### src/rtl/uart_tx_slave.sv
// rtl/uart_tx_slave.sv - RIB slave UART transmitter (8N1, LSB first) with TX FIFO
//
// uart_tx_fifo : FIFO_DEPTH-entry byte queue between bus writes and the serialiser.
//   clk, rst_n        clock, asynchronous active-low reset
//   push_i, data_i    write strobe and byte (ignored when full unless popping)
//   pop_i, data_o     read strobe and head byte (head is combinational)
//   full_o, empty_o   occupancy flags
//
// uart_tx_slave : register block, FIFO and 8N1 transmit FSM.
//   clk, rst_n        clock, asynchronous active-low reset
//   we_i              bus write enable
//   addr_i            bus address, only [3:0] decoded
//   wdata_i           bus write data
//   rdata_o           combinational read data
//   tx_o              serial output, idle high
//   int_signal_o      transmit-complete interrupt (level)

module uart_tx_fifo #(
  parameter int DEPTH = 8
) (
  input  logic       clk,
  input  logic       rst_n,
  input  logic       push_i,
  input  logic [7:0] data_i,
  input  logic       pop_i,
  output logic [7:0] data_o,
  output logic       full_o,
  output logic       empty_o
);

  localparam int AW = $clog2(DEPTH);

  logic [7:0]  mem_q [DEPTH];
  logic [AW:0] wptr_q, wptr_d;
  logic [AW:0] rptr_q, rptr_d;
  logic        push_ok;

  assign full_o  = (wptr_q[AW] != rptr_q[AW]) && (wptr_q[AW-1:0] == rptr_q[AW-1:0]);
  assign empty_o = (wptr_q == rptr_q);
  assign data_o  = mem_q[rptr_q[AW-1:0]];

  // A push into a full FIFO is still accepted when the head leaves on the same edge.
  assign push_ok = push_i && (!full_o || pop_i);
  assign wptr_d  = wptr_q + (AW+1)'(push_ok);
  assign rptr_d  = rptr_q + (AW+1)'(pop_i);

  always_ff @(posedge clk) begin
    if (push_ok) begin
      mem_q[wptr_q[AW-1:0]] <= data_i;
    end
  end

  always_ff @(posedge clk or negedge rst_n) begin
    if (!rst_n) begin
      wptr_q <= '0;
      rptr_q <= '0;
    end else begin
      wptr_q <= wptr_d;
      rptr_q <= rptr_d;
    end
  end

endmodule

module uart_tx_slave #(
  parameter int          FIFO_DEPTH = 8,
  parameter logic [15:0] DIV_RESET  = 16'd434
) (
  input  logic        clk,
  input  logic        rst_n,
  input  logic        we_i,
  input  logic [31:0] addr_i,
  input  logic [31:0] wdata_i,
  output logic [31:0] rdata_o,
  output logic        tx_o,
  output logic        int_signal_o
);

  typedef enum logic [1:0] {
    S_IDLE,
    S_START,
    S_DATA,
    S_STOP
  } state_e;

  // Register state
  logic [1:0]  ctrl_q;
  logic [15:0] baud_q;
  logic        tx_done_q;
  logic        ovf_q;

  // Transmit FSM state
  state_e      state_q;
  logic [15:0] div_q;
  logic [15:0] cnt_q;
  logic [2:0]  bit_q;
  logic [7:0]  shift_q;
  logic        tx_q;

  logic        wr_ctrl, wr_status, wr_baud, wr_txdata;
  logic        fifo_full, fifo_empty;
  logic [7:0]  fifo_data;
  logic        bit_end;
  logic        pop;
  logic        frame_done;
  logic        overflow_evt;
  logic [15:0] baud_d;
  logic        unused_bits;

  assign unused_bits = &{1'b0, addr_i[31:4], wdata_i[31:16]};

  assign wr_ctrl   = we_i && (addr_i[3:0] == 4'h0);
  assign wr_status = we_i && (addr_i[3:0] == 4'h4);
  assign wr_baud   = we_i && (addr_i[3:0] == 4'h8);
  assign wr_txdata = we_i && (addr_i[3:0] == 4'hC);

  assign baud_d = (wdata_i[15:0] < 16'd2) ? 16'd2 : wdata_i[15:0];

  // Bit time is div_q cycles, counted 0..div_q-1.
  assign bit_end = (cnt_q == div_q - 16'd1);

  // The FIFO head is taken either from IDLE or at the very end of a stop bit,
  // which gives back-to-back frames with no idle gap.
  assign pop = ctrl_q[0] && !fifo_empty &&
               ((state_q == S_IDLE) || ((state_q == S_STOP) && bit_end));

  assign frame_done   = (state_q == S_STOP) && bit_end && !pop;
  assign overflow_evt = wr_txdata && fifo_full && !pop;

  uart_tx_fifo #(
    .DEPTH (FIFO_DEPTH)
  ) u_fifo (
    .clk     (clk),
    .rst_n   (rst_n),
    .push_i  (wr_txdata),
    .data_i  (wdata_i[7:0]),
    .pop_i   (pop),
    .data_o  (fifo_data),
    .full_o  (fifo_full),
    .empty_o (fifo_empty)
  );

  always_ff @(posedge clk or negedge rst_n) begin
    if (!rst_n) begin
      ctrl_q    <= 2'b00;
      baud_q    <= DIV_RESET;
      tx_done_q <= 1'b0;
      ovf_q     <= 1'b0;
    end else begin
      if (wr_ctrl) begin
        ctrl_q <= wdata_i[1:0];
      end
      if (wr_baud) begin
        baud_q <= baud_d;
      end
      // Setting beats a simultaneous write-1-to-clear.
      if (frame_done) begin
        tx_done_q <= 1'b1;
      end else if (wr_status && wdata_i[3]) begin
        tx_done_q <= 1'b0;
      end
      if (overflow_evt) begin
        ovf_q <= 1'b1;
      end else if (wr_status && wdata_i[4]) begin
        ovf_q <= 1'b0;
      end
    end
  end

  always_ff @(posedge clk or negedge rst_n) begin
    if (!rst_n) begin
      state_q <= S_IDLE;
      div_q   <= DIV_RESET;
      cnt_q   <= '0;
      bit_q   <= '0;
      shift_q <= '0;
      tx_q    <= 1'b1;
    end else begin
      case (state_q)
        S_IDLE: begin
          tx_q  <= 1'b1;
          cnt_q <= '0;
          if (pop) begin
            state_q <= S_START;
            shift_q <= fifo_data;
            div_q   <= baud_q;
            tx_q    <= 1'b0;
          end
        end
        S_START: begin
          if (bit_end) begin
            state_q <= S_DATA;
            cnt_q   <= '0;
            bit_q   <= '0;
            tx_q    <= shift_q[0];
            shift_q <= {1'b0, shift_q[7:1]};
          end else begin
            cnt_q <= cnt_q + 16'd1;
          end
        end
        S_DATA: begin
          if (bit_end) begin
            cnt_q <= '0;
            if (bit_q == 3'd7) begin
              state_q <= S_STOP;
              tx_q    <= 1'b1;
            end else begin
              bit_q   <= bit_q + 3'd1;
              tx_q    <= shift_q[0];
              shift_q <= {1'b0, shift_q[7:1]};
            end
          end else begin
            cnt_q <= cnt_q + 16'd1;
          end
        end
        S_STOP: begin
          if (bit_end) begin
            cnt_q <= '0;
            if (pop) begin
              state_q <= S_START;
              shift_q <= fifo_data;
              div_q   <= baud_q;
              tx_q    <= 1'b0;
            end else begin
              state_q <= S_IDLE;
              tx_q    <= 1'b1;
            end
          end else begin
            cnt_q <= cnt_q + 16'd1;
          end
        end
        default: begin
          state_q <= S_IDLE;
          tx_q    <= 1'b1;
        end
      endcase
    end
  end

  assign tx_o         = tx_q;
  assign int_signal_o = ctrl_q[1] && tx_done_q;

  always_comb begin
    rdata_o = '0;
    case (addr_i[3:0])
      4'h0:    rdata_o = {30'd0, ctrl_q};
      4'h4:    rdata_o = {27'd0, ovf_q, tx_done_q, fifo_empty, fifo_full, (state_q != S_IDLE)};
      4'h8:    rdata_o = {16'd0, baud_q};
      default: rdata_o = '0;
    endcase
  end

endmodule

### config.mk
export PLATFORM = ihp-sg13g2
export DESIGN_NAME = uart_tx_slave
export DESIGN_NICKNAME = d
export VERILOG_FILES = /design/src/rtl/uart_tx_slave.sv
export SDC_FILE = /design/constraint.sdc
export NUM_CORES = 1
export LEC_CHECK = 0
export BUFFER_PORTS_ARGS = -buffer_cell sg13g2_buf_1
export CAP_MARGIN = 20
export CORE_ASPECT_RATIO = 1.25
export CORE_MARGIN = 25
export CORE_UTILIZATION = 37
export DETAILED_ROUTE_END_ITERATION = 10
export GPL_TIMING_DRIVEN = 0
export SYNTH_ARGS = -nofsm -noshare
export SYNTH_HDL_FRONTEND = slang
export SYNTH_HIERARCHICAL = 1
export SYNTH_SLANG_ARGS = --single-unit
### constraint.sdc
create_clock -name clk -period 2.58 [get_ports clk]
set_input_delay 0.387 -clock clk [delete_from_list [all_inputs] [get_ports clk]]
set_output_delay 0.387 -clock clk [all_outputs]
set_load 0.005 [all_outputs]
==> impl_results.md, run 1 <==
* Outcome: finished, violations left
* Violated checks: max-fanout violations
* IO Port Bufs at 40
* Most frequent cells in the layout: 136 x dfrbpq_1, 121 x mux2_1, 102 x buf_1
* Utilization after layout at 46.0%
* Simple-gate portion of the synthesized area at 12.5%
* Post-route Metal2 wirelength at 13.4 mm
* Average wire per standard cell at 29.3 um
* Final period demand of the worst path at 2380 ps
* Mapped Cells at 597
* Share of layout cells above drive strength 1 at 10.4%
* Area growth syn-to-layout at 22.0%
* DRT Pass-1 Iters at 4
* Dpl cells at 754
* Pwr Density at 455 nW/um2
* Nets at 878
* RSZ-0062 raised after global routing: false
* Req. time, crit path at 2830 ps
* Sink Count at 138
* Worst-Skew Late Latency at 370 ps
* Total Power at 0.00707 W
* H-tree levels at 5
* CTS Buffer Depth at 3
* Row cnt at 54
* Leak pwr at 1240 nW
* Wire length on Metal4 at 743 um
* First-pass GRT wire length at 36.7 mm
* CP startpoint kind: flip-flop
* Setup CP Type: reg2reg
* Chip height at 258 um
* CP Max Fanout at 8
* Seq/Total Area, Yosys at 53.0%
* Initial antenna violation count at 0
* Cells along the critical path: nand2b_2, or4_1, nor4_2, mux2_1, o21ai_1, buf_2, and4_1, buf_4, a21o_1, buf_4, buf_8, buf_8, buf_2, buf_8, o21ai_1, buf_8, mux2_1
* Max VDD drop at 3.73 mV
* Final hold violations at 0
* Number of max-slew violations in the final report at 0
* Hold buffer count at cts at 0
* Tcrit/Tclk final at 92.3%
* N_diodes at 0
* Max-fanout violation count at 1
* Seq cells post-synth at 138
* Antenna Nets Post-Route at 0
* MaxCap Viol Count at 0
* WP buf/inv at 8
* Cell mode on critical path: buf_8
* Largest stage delay, worst path at 250 ps
* Post-synthesis mux area share at 22.1%
* Syn_area_per_cell at 21.4 um2
* Largest net degree at the start of global routing at 17
* Gr usage total at 5.86%
* Fin cells at 819
* DR WL Metal3 at 9.86 mm
* Largest family of logic cells by synthesized area: multiplexers
* Setup WS pre-CTS at -487 ps
* Slew @ Worst Pin at 434 ps
* Final Worst Setup Slack at 199 ps
* TritonCTS clock tree: built
* CP delay by family, top: buffers and inverters
* Worst Skew at 6.95 ps
* Well Taps at 0
* Initial Util at 37.7%
* Critical Path End Type: flip-flop
* Core ar. at 33800 um2
* Aggregate global routing overflow at 0
* GPL Wtd Cong at 0.486
* DR iter-0 viols at 308
* Compound-Gate Fraction of Synth Area at 3.71%
* Commonest non-fill, non-tap cell in the layout: dfrbpq_1
* DR vias at 4917
* Post-synth cell types at 39
* Routed WL at 24.0 mm
* Slowest CP cell: or4_1
* Vias in the first global route at 5163
* Max transition margin at 82.7%
* Hold slack at 226 ps
* Die Width at 216 um
* Flop-to-flop setup slack at 200 ps
* Clock-pin slew on the worst setup and hold paths at 30 ps
* Max Clk Rate at 420 MHz
* Top Ports at 101
* Drt drc at 0
* Post-Syn Area at 12800 um2
* HPWL after DPL at 17.9 mm
* Root Driver: buf_8
* Setup violations, final at 0
* HP Class: in2reg
* Syn. warnings at 4
* Post-synthesis xor/xnor area fraction at 4.32%
* Vias/cell at 6.00
* Die area at 55700 um2
* Crit path DAT at 2630 ps
* Num CTS Buffers at 49
==> final timing paths <==
check | startpoint | endpoint | depth (start not counted)
worst max register to register | div_q[0] | u_fifo/mem_q[4][1] | 17
max in group asynchronous | rst_n | shift_q[3] | 4
worst min register to register | u_fifo/rptr_q[3] | u_fifo/rptr_q[3] | 1
min in group asynchronous | rst_n | shift_q[7] | 2
worst min-delay path | wdata_i[8] | baud_q[8] | 2
worst max-delay path | div_q[0] | u_fifo/mem_q[4][1] | 17
==> metal layers <==
metal / track usage, % / share of wire [%]
Metal3: 8.67 / 41
Metal4: 0.183 / 3.1
Metal2: 15.4 / 56
Metal5: 0 / 0
==> repair_timing <==
action	4_1_cts	5_1_grt
setup buffers	4	3
resized for setup	5	9
pin swaps	4	5
endpoints found under the setup margin	80	36
==> layout make-up <==
| type | count | area, um2 |
|---|---|---|
| Buffer | 42 | 463 |
| Clock buffer | 49 | 1500 |
| Clock inverter | 10 | 54.4 |
| Fill cell | 1928 | 18200 |
| Inverter | 18 | 98.0 |
| Multi-Input combinational cell | 397 | 5440 |
| Sequential cell | 138 | 6760 |
| Tie cell | 80 | 581 |
| Timing Repair Buffer | 85 | 659 |
==> state kept, by name, indices dropped and copies added (netlist names), 2 cells and up <==
signal,flops
div_q,16
baud_q,16
cnt_q,16
state_q,2
shift_q,8
u_fifo/mem_q,64
bit_q,3
ctrl_q,2
u_fifo/rptr_q,4
u_fifo/wptr_q,4
==> per-stage QoR <==
stage          TNS (ps)  instance area, um2
3_3_place_gp       -225               13600
3_5_place_dp     -19570               13900
2_1_floorplan         0               13300
6_report              0               15600
4_1_cts               0               15500
5_1_grt               0               15600
==> power by group <==
part	internal [W]	switching [W]
clock	0.00185	0.000771
combinational	0.000501	0.000365
sequential	0.00339	0.000195
==> logic make-up after synthesis <==
group                  Yosys count
AND/OR/NAND/NOR                172
multiplexers                   138
flip-flops                     138
buffers and inverters           60
AO/OA/AOI/OAI                   49
XOR/XNOR                        38
other                            2
==> cell usage after synthesis, drive strengths merged <==
master  instances  area (um2)
dfrbpq        138        6760
mux2          122        2220
buf            42         446
nor2           40         294
nand2          37         272
o21ai          30         272
xnor2          25         363
inv            18        98.0
mux4           16         610
and2           14         127
nand2b         14         132
nand3          13         118
xor2           13         189
nor4           12         174
nand4          10         109
nor3           10        90.7
a21oi           8        72.6
a22oi           7        75.9
and4            5        72.6
nand3b          5        63.5
or2             4        38.1
a21o            3        38.1
and3            3        38.1
nor2b           2        18.1
or4             2        29.0
a221oi          1        14.5
or3             1        12.7
tiehi           1        7.26
tielo           1        7.26
==> worst register-to-register path, stage delays in order (launching register included) <==
cell and delay (ps):
dfrbpq_2 200, nand2b_2 130, or4_1 250, nor4_2 180, mux2_1 200, o21ai_1 40, buf_2 100, and4_1 140
buf_4 110, a21o_1 110, buf_4 100, buf_8 90, buf_8 90, buf_2 100, buf_8 90, o21ai_1 90
buf_8 110, mux2_1 140
Power figures use the tool's default switching activity.
==> run 2, diff against run 1 <==
--- a/config.mk
+++ b/config.mk
@@ -14,5 +14,4 @@
 export GPL_TIMING_DRIVEN = 0
 export SYNTH_ARGS = -nofsm -noshare
 export SYNTH_HDL_FRONTEND = slang
-export SYNTH_HIERARCHICAL = 1
 export SYNTH_SLANG_ARGS = --single-unit
==> run 2 against run 1 <==
Net effect:
- the run still ends with max-fanout violations unresolved
- total power increased by 18%
- sequential power increased by 3%
- fmax up 0.41%
- first-iteration DRC count rose by 50%
- via count is 35% higher
- clock skew increased by 1.4 ps
- global-route usage rose by 1.1 points
- combinational power is 130% higher
- register-to-register slack hardly changed
- cell count grew 29%
- largest power group unchanged
==> impl_results.md, run 2 <==
* Outcome: finished, violations left
* Violated checks: max-fanout violations
* Most frequent cells in the layout: 166 x o21ai_1, 137 x buf_1, 137 x dfrbpq_1
* RSZ-0062 raised after global routing: false
* Most frequent cell after synthesis: o21ai_1
* Antenna Nets Post-Route at 0 (unchanged)
* Row cnt at 57 (+5.6%)
* CP Max Fanout at 8 (unchanged)
* Average wire per standard cell at 29.6 um (+1.2%)
* Root Driver: buf_8
* Nets at 1119 (+27%)
* Mapped Cells at 829 (+39%)
* Largest net degree at the start of global routing at 17 (unchanged)
* Largest stage delay, worst path at 240 ps (about the same)
* Worst Skew at 8.37 ps (+1.42 ps)
* CTS Buffer Depth at 3 (unchanged)
* Top Ports at 101 (unchanged)
* Tcrit/Tclk final at 91.9% (-0.38 points)
* Post-synth top area share at 47.8% (-5.1 points)
* Req. time, crit path at 2800 ps (-30 ps)
* GPL Wtd Cong at 0.485 (-0.29%)
* Synth top area cells: dfrbpq_1 48%, o21ai_1 11%, mux4_1 4.3%
* Worst Setup SP: div_q[1]
* Vias in the first global route at 6634 (+28%)
* Chip height at 269 um (+4.2%)
* Syn. warnings at 1 (-3)
* Synth cell count leaders: 166 x o21ai_1, 138 x dfrbpq_1, 71 x nor2_1, 52 x buf_1, 49 x nand2_1
* Setup CP Type: reg2reg
* Cells along the critical path: nor2b_2, and4_1, buf_8, mux2_2, a221oi_1, a22oi_1, buf_4, a221oi_1, buf_2, buf_8, buf_2, buf_8, buf_2, o21ai_1, o21ai_1
* Initial antenna violation count at 0 (unchanged)
* Max-fanout violation count at 1 (unchanged)
* Largest register FFs at 64 (unchanged)
* WP buf/inv at 7 (-1)
* R2r startpoint: div_q[1]
* Seq/Total Area, Yosys at 47.8% (-5.1 points)
* Pwr Density at 493 nW/um2 (+8.5%)
* Share of layout cells above drive strength 1 at 10.6% (+0.19 points)
* CP delay by family, top: buffers and inverters
* Crit path DAT at 2590 ps (-40 ps)
* Worst-Skew Late Latency at 370 ps (about the same)
* Slowest CP cell: dfrbpq_1
* Number of max-slew violations in the final report at 0 (unchanged)
* Commonest non-fill, non-tap cell in the layout: o21ai_1
* Area growth syn-to-layout at 20.0%
* H-tree levels at 5 (unchanged)
* First-pass GRT wire length at 48.0 mm (+31%)
* Leak pwr at 1390 nW (+12%)
* Max transition margin at 83.5% (+0.79 points)
* HPWL after DPL at 23.9 mm (+33%)
* Max Clk Rate at 422 MHz (+0.41%)
* Num CTS Buffers at 49 (unchanged)
* N_diodes at 0 (unchanged)
* Drt drc at 0 (unchanged)
* Gr usage total at 6.97% (+1.1 points)
* Aggregate global routing overflow at 0 (unchanged)
* Core ar. at 37500 um2 (+11%)
* TritonCTS clock tree: built
* Hold Startpoint: wdata_i[8]
* Crit path depth at 15 (-2)
* Final hold violations at 0 (unchanged)
* Area after DPL at 15400 um2 (+11%)
* Routed WL at 31.4 mm (+31%)
* Cell taking the most area after synthesis: dfrbpq_1
* Syn_area_per_cell at 17.0 um2 (-20%)
* Final period demand of the worst path at 2370 ps (-9.83 ps)
* Initial Util at 37.6% (-0.10 points)
* DRT Pass-1 Iters at 4 (unchanged)
* Clock-pin slew on the worst setup and hold paths at 30 ps (about the same)
* Ys flop type: dfrbpq_1
* Slew @ Worst Pin at 414 ps (-19.8 ps)
* Sink Count at 138 (unchanged)
* HP Class: in2reg
* Die Width at 225 um (+4.0%)
* Critical Path End Type: flip-flop
* DR iter-0 viols at 463 (+50%)
* Hold Path Stages at 2 (unchanged)
* Postcts setup bufs at 0 (-4)
* R2R cell count at 15 (-2)
* IO Port Bufs at 38 (-5.0%)
* CP startpoint kind: flip-flop
* Final instance area at 17000 um2 (+9.0%)
* Post-Route Setup TNS at 0 ps (unchanged)
* Post-synth cell types at 39 (unchanged)
* DR vias at 6628 (+35%)
* MaxCap Viol Count at 0 (unchanged)
* Post-Syn Area at 14100 um2 (+11%)
* Seq cells post-synth at 138 (unchanged)
* Max VDD drop at 8.81 mV (+140%)
* Die area at 60400 um2 (+8.4%)
* Vias/cell at 6.25 (+4.2%)
* Setup violations, final at 0 (unchanged)
* Well Taps at 0 (unchanged)
run 2: cell types whose count changed after synthesis, sizes merged, moves of 19 or more:
cell	previous run	this run
a21oi	8	34
buf	42	93
mux2	122	34
nor2	40	73
nor2b	2	21
o21ai	30	166
run 2: path summary, 6_finish.rpt:
check	slack [ps]	endpoint
min in group asynchronous	510	div_q[9]
max	210	u_fifo.mem_q[1][3]
max reg2reg	210	u_fifo.mem_q[1][3]
min reg2reg	290	u_fifo.rptr_q[3]
max in group asynchronous	1420	bit_q[0]
min	180	baud_q[8]
run 2: cells by family (layout without fill, tap and decap cells):
family | Yosys count | count (layout) | share of synthesized area [%]
flops | 138 | 138 | 47.8
simple gates | 252 | 252 | 15.4
mux | 50 | 50 | 8.73
compound gates | 225 | 225 | 15.2
other cells | 2 | 80 | 0.103
xor+xnor | 37 | 37 | 3.80
buf+inv | 125 | 278 | 8.94
run 2: final cells by class:
class | instances | area (um2)
fill | 2259 | 20600
sequential | 138 | 6760
multi-input combinational | 564 | 6090
clock buffer | 49 | 1500
buffer | 94 | 1090
timing repair buffer | 94 | 699
tie | 80 | 581
inverter | 31 | 171
clock inverter | 10 | 54.4
run 2: repair_timing:
action / CTS / global route
endpoints found under the hold margin: 0 / 0
pin swaps: 0 / 0
hold buffers: 0 / 0
resized for setup: 2 / 8
cloned: 0 / 0
setup endpoints to repair: 25 / 41
run 2: power breakdown:
group | internal [W] | switching [W] | total [W]
sequential | 0.00350 | 0.000200 | 0.00370
clock | 0.00185 | 0.000789 | 0.00264
combinational | 0.000973 | 0.00106 | 0.00203
run 2: routing by layer:
metal   vias to the layer above  part of all wire (%)  wire (um)  track usage (%)
Metal1                     3366                     -          -                -
Metal2                     3043                    56      17500             18.7
Metal3                      219                    38      12000             9.72
Metal4                        0                   5.8       1810            0.539
Metal5                        -                     0          0                0
run 2: through the flow:
stage,hold slack (ps),util [%],worst slack (ps),instances,power [W]
6_report,185,45.2,209,1060,0.00837
5_1_grt,182,45.2,19.5,1060,0.00872
4_1_cts,173,45.1,66.3,1060,0.00837
3_5_place_dp,277,41.0,-54.0,1001,0.00573
3_3_place_gp,274,39.9,96.6,945,0.00562
2_1_floorplan,261,-,872,907,0.00518
==> run 3, diff against run 2 <==
--- a/config.mk
+++ b/config.mk
@@ -8,10 +8,12 @@
 export BUFFER_PORTS_ARGS = -buffer_cell sg13g2_buf_1
 export CAP_MARGIN = 20
 export CORE_ASPECT_RATIO = 1.25
-export CORE_MARGIN = 25
+export CORE_MARGIN = 20
 export CORE_UTILIZATION = 37
 export DETAILED_ROUTE_END_ITERATION = 10
 export GPL_TIMING_DRIVEN = 0
+export PLACE_DENSITY = 0.53
 export SYNTH_ARGS = -nofsm -noshare
 export SYNTH_HDL_FRONTEND = slang
+export SYNTH_HIERARCHICAL = 1
 export SYNTH_SLANG_ARGS = --single-unit
==> run 3 against run 2 <==
Net effect:
- the run still ends with max-fanout violations unresolved
- core utilization grew 0.97 points
- flip-flop and latch count is the same
- combinational power decreased by 57%
- die area decreased by 15%
- via count shrank 24%
- largest power group unchanged
==> impl_results.md, run 3 (synthesis gave the netlist of run 1 again) <==
* Setup CP Type: reg2reg
* GPL Wtd Cong at 0.485 (+0.10%)
* Row cnt at 54 (-5.3%)
* Crit path depth at 17 (+2)
* Multi-input logic area at 5440 um2 (-11%)
* Chip height at 248 um (-7.8%)
* Largest register FFs at 64 (unchanged)
* Hold Path End: baud_q[8]
* Flop-to-flop setup slack at 160 ps (-50 ps)
* HPWL after DPL at 18.6 mm (-22%)
* Aggregate global routing overflow at 0 (unchanged)
* Worst-Skew Late Latency at 370 ps (about the same)
* Slowest CP cell: or4_1
* Max-fanout violation count at 1 (unchanged)
* WP buf/inv at 8 (+1)
* MaxCap Viol Count at 0 (unchanged)
* Gr usage total at 6.74% (-0.23 points)
* Worst Skew at 5.29 ps (-3.08 ps)
* Register area at 6770 um2 (about the same)
* Top Ports at 101 (unchanged)
* Utilization after layout at 46.1% (+0.97 points)
* Hold Path Stages at 2 (unchanged)
* Drt drc at 0 (unchanged)
* Reg2reg end: u_fifo/mem_q[4][7]
* Leak pwr at 1240 nW (-10%)
* H-tree levels at 5 (unchanged)
* Wire length on Metal4 at 665 um (-63%)
* Sink Count at 138 (unchanged)
* Commonest non-fill, non-tap cell in the layout: dfrbpq_1
* Final hold violations at 0 (unchanged)
* Number of max-slew violations in the final report at 0 (unchanged)
* Post-route Metal2 wirelength at 14.0 mm (-20%)
* Share of layout cells above drive strength 1 at 10.6% (+0.031 points)
* Core ar. at 33800 um2 (-10%)
* Critical Path End Type: flip-flop
* CTS Buffer Depth at 3 (unchanged)
* Max Clk Rate at 413 MHz (-2.0%)
* Cells along the critical path: nand2b_2, or4_1, nor4_2, mux2_1, o21ai_1, buf_2, and4_1, buf_8, a21o_1, buf_4, buf_8, buf_8, buf_4, buf_8, o21ai_1, buf_8, mux2_1
* Crit path DAT at 2660 ps (+70 ps)
* DR iter-0 viols at 303 (-35%)
* Area after DPL at 13900 um2 (-9.6%)
* Final period demand of the worst path at 2420 ps (+48.1 ps)
* N_diodes at 0 (unchanged)
* Max transition margin at 81.9% (-1.6 points)
* Largest stage delay, worst path at 260 ps (+20 ps)
* Max VDD drop at 4.74 mV (-46%)
* TritonCTS clock tree: built
* Vias/cell at 6.10 (-2.4%)
* CP delay by family, top: buffers and inverters
* R2R cell count at 17 (+2)
* Final instance area at 15600 um2 (-8.0%)
* Fillers at 1920 (-15%)
* Die Width at 206 um (-8.3%)
* Fin cells at 821 (-23%)
* Nets at 880 (-21%)
* DRT Pass-1 Iters at 4 (unchanged)
* Total Power at 0.00711 W (-15%)
* Tcrit/Tclk final at 93.8% (+1.9 points)
* Average wire per standard cell at 30.5 um (+2.9%)
* Setup violations, final at 0 (unchanged)
* DR WL Metal3 at 10.3 mm (-14%)
* Initial Util at 37.7% (+0.10 points)
* DR vias at 5008 (-24%)
* First-pass GRT wire length at 38.4 mm (-20%)
* Antenna Nets Post-Route at 0 (unchanged)
* Well Taps at 0 (unchanged)
* Num CTS Buffers at 49 (unchanged)
* Hold slack at 217 ps (+32.5 ps)
* Most frequent cells in the layout: 134 x dfrbpq_1, 121 x mux2_1, 104 x buf_1
* Root Driver: buf_8
* Pwr Density at 456 nW/um2 (-7.6%)
* Vias in the first global route at 5251 (-21%)
* Violated checks: max-fanout violations
* Clock-pin slew on the worst setup and hold paths at 20 ps (about the same)
* CP startpoint kind: flip-flop
* R2r startpoint: div_q[0]
* Initial antenna violation count at 0 (unchanged)
* Routed WL at 25.0 mm (-20%)
* CP Max Fanout at 8 (unchanged)
* Area growth syn-to-layout at 22.2%
* Largest net degree at the start of global routing at 17 (unchanged)
* Req. time, crit path at 2820 ps (+20 ps)
* Die area at 51000 um2 (-15%)
* Dpl cells at 754 (-25%)
* HP Class: in2reg
* IO Port Bufs at 40 (+5.3%)
* Slew @ Worst Pin at 454 ps (+40.5 ps)
* Hold Startpoint: wdata_i[8]
* Outcome: finished, violations left
* Cell mode on critical path: buf_8
[run 3: how the worst max path moves through the flow]
stage,startpoint,slack (ps),end
floorplan,div_q[0],410,u_fifo/mem_q[5][0]
global placement,div_q[0],-80,u_fifo/mem_q[6][5]
detailed placement,div_q[0],-570,u_fifo/mem_q[4][5]
CTS,div_q[0],30,u_fifo/mem_q[4][1]
global route,div_q[0],-10,u_fifo/mem_q[4][1]
finish,div_q[0],160,u_fifo/mem_q[4][7]
[run 3: routing by layer]
layer / vias up / track usage [%] / share of wire, %
Metal1: 2595 / - / -
Metal2: 2314 / 17.5 / 56
Metal3: 97 / 10.0 / 41
Metal4: 2 / 0.252 / 2.7
Metal5: - / 0 / 0.036
[run 3: worst register-to-register path: stages (launching register included)]
cell	delay [ps]
dfrbpq_2	200
nand2b_2	130
or4_1	260
nor4_2	190
mux2_1	200
o21ai_1	40
buf_2	100
and4_1	180
buf_8	100
a21o_1	100
buf_4	100
buf_8	90
buf_8	90
buf_4	100
buf_8	80
o21ai_1	90
buf_8	120
mux2_1	140
[run 3: report_power, final]
group / internal, W / switching (W)
combinational: 0.000503 / 0.000377
clock: 0.00185 / 0.000787
sequential: 0.00339 / 0.000196
[run 3: cell type report]
class / instances / area share, %
multi-input combinational: 397 / 34.9
sequential: 138 / 43.4
timing repair buffer: 87 / 4.32
inverter: 18 / 0.628
clock buffer: 49 / 9.65
buffer: 42 / 3.06
clock inverter: 10 / 0.349
tie: 80 / 3.72
[run 3: per-stage QoR]
step,setup WS (ps),TNS (ps)
after floorplan,405,0
after global placement,-84.3,-1790
after detailed placement,-568,-26190
after CTS,33.2,0
after global routing,-14.0,-67.5
final,161,0
[run 3: timing repair]
item	in CTS	in global routing
pin swaps	4	4
resized for setup	9	9
hold buffers	0	0
cloned	0	0
setup endpoints to repair	80	50
setup buffers	4	5
